## config.mk

```make
export PLATFORM = ihp-sg13g2
export DESIGN_NAME = stream_demux
export DESIGN_NICKNAME = d
export VERILOG_FILES = /design/src/rtl/stream_demux_pkg.sv /design/src/rtl/stream_demux_slot.sv /design/src/rtl/stream_demux.sv
export SDC_FILE = /design/constraint.sdc
export NUM_CORES = 1
export LEC_CHECK = 0
export BUFFER_PORTS_ARGS = -buffer_cell sg13g2_buf_4
export CAP_MARGIN = 25
export CORE_MARGIN = 24
export CORE_UTILIZATION = 58
export CTS_BUF_LIST = sg13g2_buf_2 sg13g2_buf_4 sg13g2_buf_8
export DETAILED_ROUTE_END_ITERATION = 10
export PLACE_DENSITY_LB_ADDON = 0.12
export SKIP_LAST_GASP = 1
export SYNTH_ARGS = -nofsm -noshare
export SYNTH_HDL_FRONTEND = slang
export SYNTH_HIERARCHICAL = 1
export SYNTH_SLANG_ARGS = --single-unit
```

## constraint.sdc

```tcl
create_clock -name Clock -period 4.2 [get_ports Clock]
set_clock_uncertainty 0.2 [all_clocks]
set_input_delay 0.84 -clock Clock [delete_from_list [all_inputs] [get_ports Clock]]
set_output_delay 0.84 -clock Clock [all_outputs]
set_load 0.005 [all_outputs]
```

## src/rtl/stream_demux_pkg.sv

```systemverilog
// Shared types, constants and helpers for the stream_demux block.
package stream_demux_pkg;

  typedef enum logic {
    IDLE   = 1'b0,
    LOCKED = 1'b1
  } state_t;

  localparam int DROP_CNT_W = 16;

  // Non-power-of-two channel counts leave select codes with no slot behind them.
  function automatic logic sel_in_range(input int unsigned sel, input int unsigned channels);
    return sel < channels;
  endfunction

endpackage

```

## src/rtl/stream_demux_slot.sv

```systemverilog
// One-entry output register slot (valid, data, last) with load/drain handshake.
module stream_demux_slot #(
  parameter int WIDTH = 32
) (
  input  logic             Clock,
  input  logic             Reset_n,
  input  logic             load,
  input  logic [WIDTH-1:0] load_data,
  input  logic             load_last,
  input  logic             ready,
  output logic             valid,
  output logic [WIDTH-1:0] data,
  output logic             last,
  output logic             can_load
);

  assign can_load = !valid || ready;

  // Data and last are left untouched on drain so the payload holds while idle.
  always_ff @(posedge Clock or negedge Reset_n) begin
    if (!Reset_n) begin
      valid <= 1'b0;
      data  <= '0;
      last  <= 1'b0;
    end else if (load) begin
      valid <= 1'b1;
      data  <= load_data;
      last  <= load_last;
    end else if (ready) begin
      valid <= 1'b0;
    end
  end

endmodule

```

## src/rtl/stream_demux.sv

```systemverilog
// Registered 1-to-N stream demux with packet-level channel locking.
// Optional drop counter enabled by defining STREAM_DEMUX_DROP_CNT_EN.
module stream_demux
  import stream_demux_pkg::*;
#(
  parameter int WIDTH    = 32,
  parameter int CHANNELS = 8,
  parameter int SEL_W    = $clog2(CHANNELS)
) (
  input  logic                      Clock,
  input  logic                      Reset_n,
  input  logic                      Enable,
  input  logic                      InValid,
  output logic                      InReady,
  input  logic [WIDTH-1:0]          InData,
  input  logic [SEL_W-1:0]          InSel,
  input  logic                      InLast,
  output logic [CHANNELS-1:0]       OutValid,
  input  logic [CHANNELS-1:0]       OutReady,
  output logic [CHANNELS*WIDTH-1:0] OutData,
  output logic [CHANNELS-1:0]       OutLast,
  output logic                      Busy
`ifdef STREAM_DEMUX_DROP_CNT_EN
  ,
  output logic [DROP_CNT_W-1:0]     DropCount
`endif
);

  state_t              state;
  logic [SEL_W-1:0]    locked_sel;
  logic [SEL_W-1:0]    target;
  logic                target_ok;
  logic                target_can_load;
  logic                accept;
  logic [CHANNELS-1:0] slot_can_load;
  logic [CHANNELS-1:0] slot_load;

  assign target    = (state == LOCKED) ? locked_sel : InSel;
  assign target_ok = sel_in_range(32'(target), CHANNELS);

  // Decoded compare instead of an index, so unmapped select codes never address past the slots.
  always_comb begin
    target_can_load = 1'b0;
    slot_load       = '0;
    for (int c = 0; c < CHANNELS; c++) begin
      if (target == SEL_W'(c)) begin
        target_can_load = slot_can_load[c];
        slot_load[c]    = accept && target_ok;
      end
    end
  end

  assign InReady = Reset_n && Enable && (!target_ok || target_can_load);
  assign accept  = InValid && InReady;
  assign Busy    = (state == LOCKED);

  always_ff @(posedge Clock or negedge Reset_n) begin
    if (!Reset_n) begin
      state      <= IDLE;
      locked_sel <= '0;
    end else if (accept) begin
      case (state)
        IDLE: begin
          if (!InLast) begin
            state      <= LOCKED;
            locked_sel <= InSel;
          end
        end
        LOCKED: begin
          if (InLast) state <= IDLE;
        end
        default: state <= IDLE;
      endcase
    end
  end

  for (genvar c = 0; c < CHANNELS; c++) begin : g_slot
    stream_demux_slot #(.WIDTH(WIDTH)) u_slot (
      .Clock     (Clock),
      .Reset_n   (Reset_n),
      .load      (slot_load[c]),
      .load_data (InData),
      .load_last (InLast),
      .ready     (OutReady[c]),
      .valid     (OutValid[c]),
      .data      (OutData[c*WIDTH +: WIDTH]),
      .last      (OutLast[c]),
      .can_load  (slot_can_load[c])
    );
  end

`ifdef STREAM_DEMUX_DROP_CNT_EN
  logic [DROP_CNT_W-1:0] drop_cnt;

  always_ff @(posedge Clock or negedge Reset_n) begin
    if (!Reset_n) begin
      drop_cnt <= '0;
    end else if (accept && !target_ok && (drop_cnt != '1)) begin
      drop_cnt <= drop_cnt + 1'b1;
    end
  end

  assign DropCount = drop_cnt;
`endif

endmodule

```

==> results of run 1 <==
-- sequential cells by signal (all words and copies together) (netlist names) --
signal / count
Busy: 1
g_slot.u_slot/data: 256
g_slot.u_slot/last: 8
g_slot.u_slot/valid: 8
locked_sel: 3
-- per-stage QoR --
| stage | instance area [um^2] | hold WS (ps) |
|---|---|---|
| floorplan | 20600 | 94.2 |
| global placement | 24400 | 111 |
| detailed placement | 24400 | 113 |
| CTS | 25500 | 122 |
| global route | 25500 | 131 |
| finish | 25500 | 120 |
-- power groups by stage --
stage / Clock, uW / Combinational [uW] / Sequential, uW
after detailed placement: 0 / 2090 / 5450
after CTS: 1510 / 2090 / 5440
after global routing: 1600 / 2190 / 5510
after global placement: 0 / 2040 / 5440
final: 1510 / 2050 / 5430
after floorplan: 0 / 616 / 5290
-- cell type report --
class                   instances  area, um^2  share of cell area
flip-flops and latches        276       13500               0.530
clock buffers                  49        1160              0.0453
clock inverters                 1        10.9            0.000426
repair buffers                410        5310               0.208
inverters                      11        59.9             0.00235
multi-input cells             319        5480               0.215
-- final timing paths --
| path | start | slack (ps) | to | cells after the start |
|---|---|---|---|---|
| hold reg to reg | g_slot[6].u_slot/data[10] | 120 | g_slot[6].u_slot/data[10] | 1 |
| hold / removal | g_slot[6].u_slot/data[10] | 120 | g_slot[6].u_slot/data[10] | 1 |
| setup reg to reg | Busy | 1850 | g_slot[2].u_slot/data[8] | 7 |
| setup / recovery | InSel[2] | 1300 | InReady | 7 |
| max in group asynchronous | Reset_n | 1670 | g_slot[6].u_slot/data[7] | 7 |
| min in group asynchronous | Reset_n | 880 | g_slot[2].u_slot/data[17] | 2 |
-- placed cells by master (no fill, tap or decap), types with 2 or more instances in the layout --
| cell type | count |
|---|---|
| sg13g2_buf_1 | 89 |
| sg13g2_nand3b_1 | 2 |
| sg13g2_o21ai_1 | 3 |
| sg13g2_buf_8 | 49 |
| sg13g2_mux2_1 | 238 |
| sg13g2_nand3_1 | 4 |
| sg13g2_dfrbpq_1 | 276 |
| sg13g2_a22oi_1 | 2 |
| sg13g2_mux2_2 | 35 |
| sg13g2_nand2b_1 | 17 |
| sg13g2_nor3_1 | 5 |
| sg13g2_nor2_1 | 2 |
| sg13g2_and4_2 | 4 |
| sg13g2_buf_4 | 321 |
| sg13g2_nand2_1 | 3 |
| sg13g2_inv_1 | 11 |
-- logic make-up (layout without fill, tap and decap cells) --
family	count (synthesis)	after routing	share of synthesized area
multiplexers	273	273	0.244
buffers and inverters	45	471	0.0768
AO/OA/AOI/OAI	6	6	0.00299
AND/OR/NAND/NOR	40	40	0.0195
flip-flops	276	276	0.657
-- metal layers --
| metal | track usage | vias up | share of wire |
|---|---|---|---|
| Metal5 | 0 | - | 0 |
| Metal4 | 0.00141 | 0 | 0.0093 |
| Metal3 | 0.185 | 53 | 0.49 |
| Metal2 | 0.252 | 3340 | 0.50 |
| Metal1 | - | 3344 | - |
==> impl_metrics.json, run 1 <==
{
  "mappedNetlistArea_mm2": 0.0206,
  "nets": 1110,
  "area_growth_pct": 24.1,
  "worst_pin_slew_ps": 942,
  "holdCritPathClass": "flop to flop",
  "total_of_hold_buffers_inserted_after_clock_tree_synthesis": 0,
  "yosysMostFrequentCell": "sg13g2_dfrbpq_1",
  "worst_ep_required_time_ps": 3160,
  "clock_tree.root_cell": "sg13g2_buf_8",
  "power_per_cell_area_mw_per_mm2": 352,
  "netlist.top_cell.by_area": "sg13g2_dfrbpq_1",
  "timing.critical_path.arrival_ps": 1860,
  "post_synth_inst_count": 640,
  "grt-ovfl-total": 0,
  "wl_um": 46200,
  "postSynthNetCount": 688,
  "floorplan.initialDensity": 0.591,
  "via_count": 6737,
  "detailed_place_hpwl_um": 37400,
  "timing.final.setup_violations": 0,
  "worst-setup-path-type": "primary input to output pin",
  "drv_fanout": 0,
  "p_leak_uw": 0.820,
  "final_min_period_over_clock_period": 0.691,
  "setup-tns-final_ps": 0,
  "post_synth_most_frequent_cells": "276 x sg13g2_dfrbpq_1, 238 x sg13g2_mux2_1, 35 x sg13g2_mux2_2",
  "path_clk_slew_ps": 30,
  "count_of_pins_over_their_slew_limit": 0,
  "seq_area_frac_synth": 0.657,
  "endpoint_kind": "output pin",
  "yosys-top-cells-area": "sg13g2_dfrbpq_1 66%, sg13g2_mux2_1 21%, sg13g2_buf_16 7.3%",
  "final_antenna_net_count": 0,
  "combinational_power_share": 0.228,
  "ios": 322,
  "tap_cells": 0,
  "post_drt_wl_per_cell_um": 43.3,
  "finalHoldViolCount": 0,
  "cap_violations": 0,
  "critical_path.cell_chain": "buf_4 -> mux2_2 -> buf_1 -> mux2_2 -> a22oi_1 -> and4_1 -> buf_4",
  "drt-vias-per-instance": 6.32,
  "share_of_final_layout_standard_cells_stronger_than_drive_strength_1": 0.386,
  "critical_path.slowest_cell": "sg13g2_mux2_2",
  "fill_cells": 1365,
  "netSwitchingFraction": 0.193,
  "timing.critical_path.from_type": "primary input",
  "clock_latency_of_the_later_clocked_register_in_the_worst_skew_pair_ps": 280,
  "detail_route.drc_violations": 0,
  "clock_power_share": 0.168,
  "antenna_cells_inserted": 0,
  "min_period_ps": 2900,
  "syn-mean-instance-area_um2": 32.2,
  "grt_pass1_wl_um": 66600,
  "fmax_mhz": 345,
  "clkSinkCount": 276,
  "wl_metal3_um": 22600,
  "dominantRegCellSynth": "sg13g2_dfrbpq_1",
  "cts.path.max_buffers": 3,
  "numPortBuffers": 321,
  "crit_family": "multiplexers",
  "grt_max_degree": 9,
  "setup_ws_post_layout_ps": 1300,
  "chipHeight_um": 236,
  "unrepaired_setup_endpoints_after_global_routing": "false",
  "cts-buffers-inserted": 44,
  "core_area_mm2": 0.0349,
  "cts-htree-levels": 3,
  "vdd.ir_drop.worst_uv": 6440,
  "first_global_vias": 7579,
  "postCtsResizedCells": 0,
  "post_cts.repair.setup_buffers": 0,
  "power.switching_uw": 1730,
  "cts_tree": "built",
  "synth_top_cell_area_share": 0.657,
  "critical-path-max-stage-delay_ps": 220,
  "yosys_warnings": 11,
  "drt-pass1-iter-count": 4,
  "fin_total_pwr_uw": 8990,
  "fin_util": 0.733,
  "dp_cells": 1016,
  "outcome": "finished clean",
  "detailedRoute.firstIterationViolations": 335,
  "worstPathMaxFanout": 8,
  "worst_slack_placed_ps": 1230,
  "die_width_um": 236,
  "worst_slew_margin_rel": 0.624,
  "finalNonFillerCells": 1066,
  "synth.ff_latch_count": 276,
  "number_of_antenna_violations_at_the_first_check_in_global_routing": 0,
  "wire_length_on_metal2_um": 23200,
  "gr-usage-all-layers": 0.108,
  "die-area_mm2": 0.0559,
  "core.rowCount": 49,
  "sequential_power_share": 0.604,
  "synth_cell_type_count": 19,
  "cell_internal_pwr_uw": 7250,
  "gp_routability_congestion": 0.608,
  "routed-wl-metal4_um": 428,
  "critical_path.n_buffers_inverters": 3
}
No activity file was read; power rests on OpenSTA's default activity.
==> inputs of run 2 (changes only) <==
Settings changed: ABC_AREA from default to 1, CORE_UTILIZATION 58 to 56.
Clock period 4.2 ns to 2.9 ns, I/O delays scaled along.
==> run 2 against run 1 <==
Non-clock buffer count is 44 higher. First-iteration DRC count is 51% higher. Clock power is 46% higher. Critical path type is now flop to flop. Cell area is 13% higher. Global-route usage is 0.44 points higher. Sequential cell count stayed put. Count of clock-buffer cells in the layout stayed put. Register-to-register slack worse by 1400 ps. Utilization is 4.8 points lower.
==> impl_metrics.json, run 2 <==
{
  "number_of_antenna_violations_at_the_first_check_in_global_routing": 0,
  "area_growth_pct": 20.2,
  "post_synth_most_frequent_cells": "469 x sg13g2_nand2_2, 375 x sg13g2_nand2_1, 276 x sg13g2_dfrbpq_1",
  "post_cts.repair.setup_buffers": 0,
  "ios": 322,
  "critical_path.slowest_cell": "sg13g2_dfrbpq_1",
  "core_area_mm2": 0.0422,
  "cell_internal_pwr_uw": 10800,
  "wl_um": 56000,
  "wl_metal3_um": 25900,
  "worstPathMaxFanout": 8,
  "critical-path-max-stage-delay_ps": 230,
  "cts-buffers-inserted": 44,
  "final_common_cell": "sg13g2_nand2_2",
  "sequential_power_share": 0.580,
  "timing.final.setup_violations": 0,
  "clock_power_share": 0.157,
  "dp_cells": 1628,
  "timing.critical_path.from_type": "flop",
  "finalNonFillerCells": 1678,
  "holdCritPathClass": "flop to flop",
  "syn-mean-instance-area_um2": 19.5,
  "tap_cells": 0,
  "cts-htree-levels": 3,
  "drt-vias-per-instance": 5.54,
  "yosys_warnings": 11,
  "yosys-top-cells-area": "sg13g2_dfrbpq_1 56%, sg13g2_nand2_2 21%, sg13g2_nand2_1 11%",
  "core.rowCount": 54,
  "multi_input_area_mm2": 0.00812,
  "post_synth_inst_count": 1231,
  "detail_route.drc_violations": 0,
  "detailedRoute.firstIterationViolations": 507,
  "antenna_cells_inserted": 0,
  "final_cell_area_mm2": 0.0289,
  "seq_area_frac_synth": 0.562,
  "p_leak_uw": 1.09,
  "cts_tree": "built",
  "count_of_pins_over_their_slew_limit": 0,
  "synth_top_cell_area_share": 0.562,
  "vdd.ir_drop.worst_uv": 25300,
  "unrepaired_setup_endpoints_after_global_routing": "false",
  "netSwitchingFraction": 0.234,
  "postCtsResizedCells": 0,
  "cap_violations": 0,
  "clkSinkCount": 276,
  "timing.critical_path.arrival_ps": 2420,
  "drv_fanout": 0,
  "topRoutingLayerUsed": "Metal4",
  "endpoint_kind": "flop",
  "synth.ff_latch_count": 276,
  "synth_cell_type_count": 17,
  "gp_routability_congestion": 0.573,
  "final_antenna_net_count": 0,
  "grt_max_degree": 9,
  "critical_path.cell_chain": "buf_1 -> nor2_2 -> nand2b_2 -> nor2_1 -> nand2_1 -> nand2_1 -> nor2_2 -> a21oi_2 -> nand2_2 -> buf_1 -> nor2_1 -> buf_4 -> inv_16 -> buf_1 -> nand2_2 -> nand2_2",
  "netlist.top_cell.by_area": "sg13g2_dfrbpq_1",
  "fill_cells": 1975,
  "die-area_mm2": 0.0652,
  "min_period_ps": 2460,
  "gr-usage-all-layers": 0.112,
  "finalHoldViolCount": 0,
  "numPortBuffers": 321,
  "highest_count_cells_in_the_layout_ignoring_fill_and_taps": "469 x sg13g2_nand2_2, 375 x sg13g2_nand2_1, 326 x sg13g2_buf_4",
  "power_per_cell_area_mw_per_mm2": 489,
  "drt-pass1-iter-count": 4,
  "grt-ovfl-total": 0,
  "combinational_power_share": 0.264,
  "clock_tree.root_cell": "sg13g2_buf_8",
  "postSynthNetCount": 1279,
  "power.switching_uw": 3310,
  "post_drt_wl_per_cell_um": 33.4,
  "floorplan.initialDensity": 0.570,
  "via_count": 9297,
  "outcome": "finished clean",
  "yosysMostFrequentCell": "sg13g2_nand2_2",
  "path_clk_slew_ps": 30,
  "routed-wl-metal4_um": 963,
  "setup-tns-final_ps": 0,
  "nets": 1722,
  "share_of_final_layout_standard_cells_stronger_than_drive_strength_1": 0.521,
  "cts.path.max_buffers": 3,
  "worst_ep_required_time_ps": 2860,
  "placedInstanceArea_mm2": 0.0277,
  "grt_pass1_wl_um": 82000,
  "clock_latency_of_the_later_clocked_register_in_the_worst_skew_pair_ps": 280,
  "total_of_hold_buffers_inserted_after_clock_tree_synthesis": 0,
  "wire_length_on_metal2_um": 29100,
  "top_regs": "g_slot.u_slot/data (256), g_slot.u_slot/last (8), g_slot.u_slot/valid (8)",
  "first_global_vias": 10100,
  "worst_pin_slew_ps": 378,
  "regMostFlops": "g_slot.u_slot/data",
  "final.hold.worst_slack_ps": 90.7,
  "detailed_place_hpwl_um": 44600,
  "die_width_um": 255,
  "final_min_period_over_clock_period": 0.849,
  "fmax_mhz": 406,
  "worst-setup-path-type": "flop to flop",
  "mappedNetlistArea_mm2": 0.0241,
  "dominantRegCellSynth": "sg13g2_dfrbpq_1",
  "register_area_mm2": 0.0135,
  "worst_slew_margin_rel": 0.849,
  "largest_register_ffs": 256,
  "chipHeight_um": 255
}
[run 2: changes by cell type after synthesis, moves of 17 or more]
cell / before / now
sg13g2_mux2_1: 238 / 0
sg13g2_nand2_2: 0 / 469
sg13g2_nand2_1: 3 / 375
sg13g2_mux2_2: 35 / 0
sg13g2_nand2b_1: 17 / 0
sg13g2_buf_8: 1 / 25
[run 2: layout make-up]
cell class / instances / area share
clock inverters: 1 / 0.000376
inverters: 24 / 0.0129
multi-input cells: 874 / 0.281
clock buffers: 49 / 0.0400
flip-flops and latches: 276 / 0.468
repair buffers: 454 / 0.198
[run 2: through the flow]
step | utilization | power [uW] | worst slack [ps]
floorplan | - | 9500 | 821
global placement | 0.657 | 11900 | 332
detailed placement | 0.657 | 12100 | 270
CTS | 0.685 | 14200 | 455
global route | 0.685 | 14700 | 243
finish | 0.685 | 14100 | 438
[run 2: cells by family (layout without fill, tap and decap cells)]
logic type | count (synthesis) | count (layout) | share of synthesized area
flops | 276 | 276 | 0.562
compound gates | 2 | 2 | 0.000981
buf+inv | 81 | 528 | 0.100
simple gates | 872 | 872 | 0.337
[run 2: critical path, delay by kind of cell (launching register included)]
family / cells / cell delay [ps]
buffers and inverters: 5 / 810
AOI/OAI and AO/OA: 1 / 110
DFF: 1 / 230
and+or+nand+nor: 10 / 980
[run 2: path summary, 6_finish.rpt]
path / startpoint / end / slack [ps] / depth (start not counted)
min in group asynchronous: Reset_n / g_slot[3].u_slot/data[10] / 360 / 1
max in group asynchronous: Reset_n / g_slot[7].u_slot/valid / 920 / 6
min: g_slot[1].u_slot/data[14] / g_slot[1].u_slot/data[14] / 90 / 2
max: Busy / g_slot[1].u_slot/data[25] / 440 / 16
min reg2reg: g_slot[1].u_slot/data[14] / g_slot[1].u_slot/data[14] / 90 / 2
max reg2reg: Busy / g_slot[1].u_slot/data[25] / 440 / 16
[run 2: per-layer routing]
layer	vias up	GRT usage
Metal1	4846	-
Metal2	4364	0.273
Metal3	87	0.184
Metal4	0	0.000999
Metal5	-	0
[run 2: power groups by stage]
stage | Combinational, uW | Sequential [uW] | Clock, uW
detailed placement | 3810 | 8240 | 0
finish | 3730 | 8200 | 2210
floorplan | 1480 | 8020 | 0
global route | 4070 | 8320 | 2350
CTS | 3820 | 8210 | 2220
global placement | 3710 | 8240 | 0
==> inputs of run 3 (changes only) <==
Clock period 2.9 ns to 2.3 ns, I/O delays scaled along.
==> run 3 against run 2 <==
Worst hold slack got worse by 1.8 ps. Count of clock-buffer cells in the layout did not move. Sequential power rose by 27%. Utilization rose by 0.92 points. Combinational power rose by 27%. Routed wire length rose by 0.44%. Die area did not move. Setup slack got worse by 240 ps. Critical endpoint is now InReady. Largest power group unchanged.
==> impl_metrics.json, run 3 (synthesis results as in run 2) <==
{
  "post_drt_wl_per_cell_um": 33.4,
  "timing.final.setup_violations": 0,
  "wl_um": 56200,
  "timing.critical_path.arrival_ps": 1440,
  "worstPathMaxFanout": 7,
  "gp_routability_congestion": 0.583,
  "detailedRoute.firstIterationViolations": 481,
  "cts-htree-levels": 3,
  "worst-setup-path-type": "flop to output pin",
  "fill_cells": 1956,
  "chipHeight_um": 255,
  "finalNonFillerCells": 1685,
  "grt-ovfl-total": 0,
  "final_common_cell": "sg13g2_nand2_2",
  "core.rowCount": 54,
  "core_area_mm2": 0.0422,
  "final_antenna_net_count": 0,
  "path_clk_slew_ps": 30,
  "gr-usage-all-layers": 0.112,
  "cap_violations": 0,
  "setup.worst_path.start": "Busy",
  "highest_count_cells_in_the_layout_ignoring_fill_and_taps": "469 x sg13g2_nand2_2, 375 x sg13g2_nand2_1, 331 x sg13g2_buf_4",
  "die_width_um": 255,
  "detail_route.drc_violations": 0,
  "timing.critical_path.from_type": "flop",
  "die-area_mm2": 0.0652,
  "clock_tree.root_cell": "sg13g2_buf_8",
  "setup-tns-final_ps": 0,
  "clock_latency_of_the_later_clocked_register_in_the_worst_skew_pair_ps": 290,
  "min_period_ps": 2100,
  "regMostFlops": "g_slot.u_slot/data",
  "final_cell_area_mm2": 0.0293,
  "post_cts.repair.setup_buffers": 0,
  "number_of_antenna_violations_at_the_first_check_in_global_routing": 0,
  "total_of_hold_buffers_inserted_after_clock_tree_synthesis": 0,
  "cts.path.max_buffers": 3,
  "floorplan.initialDensity": 0.570,
  "clkSinkCount": 276,
  "cts_tree": "built",
  "grt_max_degree": 9,
  "ios": 322,
  "unrepaired_setup_endpoints_after_global_routing": "false",
  "fmax_mhz": 476,
  "p_leak_uw": 1.07,
  "drv_fanout": 0,
  "numPortBuffers": 321,
  "outcome": "finished clean",
  "first_global_vias": 9878,
  "drt-vias-per-instance": 5.54,
  "worst_pin_slew_ps": 274,
  "nets": 1729,
  "cts-buffers-inserted": 44,
  "tap_cells": 0,
  "wl_metal3_um": 25900,
  "finalHoldViolCount": 0,
  "worst_ep_required_time_ps": 1640,
  "vdd.ir_drop.worst_uv": 25400,
  "worst_slack_placed_ps": 47.7,
  "drt-pass1-iter-count": 4,
  "largest_register_ffs": 256,
  "holdCritPathClass": "flop to flop",
  "share_of_final_layout_standard_cells_stronger_than_drive_strength_1": 0.539,
  "final_min_period_over_clock_period": 0.913,
  "worstReg2RegStart": "Busy",
  "setup_ws_post_layout_ps": 200,
  "worst_slew_margin_rel": 0.891,
  "holdCritStartpoint": "g_slot[1].u_slot/data[11]",
  "routed-wl-metal4_um": 616,
  "power_per_cell_area_mw_per_mm2": 611,
  "count_of_pins_over_their_slew_limit": 0,
  "via_count": 9338,
  "placedInstanceArea_mm2": 0.0281,
  "wire_length_on_metal2_um": 29700,
  "grt_pass1_wl_um": 81600,
  "endpoint_kind": "output pin",
  "detailed_place_hpwl_um": 44500,
  "top_regs": "g_slot.u_slot/data (256), g_slot.u_slot/last (8), g_slot.u_slot/valid (8)",
  "antenna_cells_inserted": 0,
  "area_growth_pct": 21.8,
  "dp_cells": 1635,
  "postCtsResizedCells": 0,
  "fin_total_pwr_uw": 17900
}
run 3: layout make-up:
type / count / area (um^2) / share of cell area
multi-input cells: 874 / 8120 / 0.277
repair buffers: 461 / 6130 / 0.209
flip-flops and latches: 276 / 13500 / 0.461
clock inverters: 1 / 10.9 / 0.000371
clock buffers: 49 / 1160 / 0.0394
inverters: 24 / 374 / 0.0128
run 3: final timing paths:
kind / slack [ps] / end / depth (start not counted)
min in group asynchronous: 420 / g_slot[1].u_slot/data[28] / 2
hold reg to reg: 90 / g_slot[1].u_slot/data[11] / 2
hold / removal: 90 / g_slot[1].u_slot/data[11] / 2
setup / recovery: 200 / InReady / 9
max in group asynchronous: 810 / g_slot[1].u_slot/data[24] / 5
setup reg to reg: 220 / g_slot[6].u_slot/data[21] / 13
run 3: through the flow:
| stage | utilization | hold WS, ps |
|---|---|---|
| 6_report | 0.694 | 88.9 |
| 5_1_grt | 0.694 | 101 |
| 4_1_cts | 0.694 | 91.3 |
| 3_5_place_dp | 0.666 | 80.3 |
| 3_3_place_gp | 0.666 | 78.3 |
| 2_1_floorplan | - | 71.4 |
run 3: power breakdown:
| group | switching, uW | internal, uW | total (uW) |
|---|---|---|---|
| sequential | 1060 | 9300 | 10400 |
| clock | 1230 | 1570 | 2810 |
| combinational | 1900 | 2830 | 4730 |
run 3: routing by layer:
layer,global-route usage,up-vias,share of wire
Metal1,-,4863,-
Metal2,0.274,4394,0.53
Metal3,0.183,81,0.46
Metal4,0.00107,0,0.011
Metal5,0,-,0
run 3: worst max-delay path: stages (launching register included):
cell	delay [ps]
sg13g2_dfrbpq_1	270
sg13g2_nor2_2	70
sg13g2_nand2b_2	190
sg13g2_inv_4	80
sg13g2_nand3_1	100
sg13g2_nand2_1	70
sg13g2_nor2_2	50
sg13g2_a21oi_2	80
sg13g2_buf_1	130
sg13g2_buf_4	120
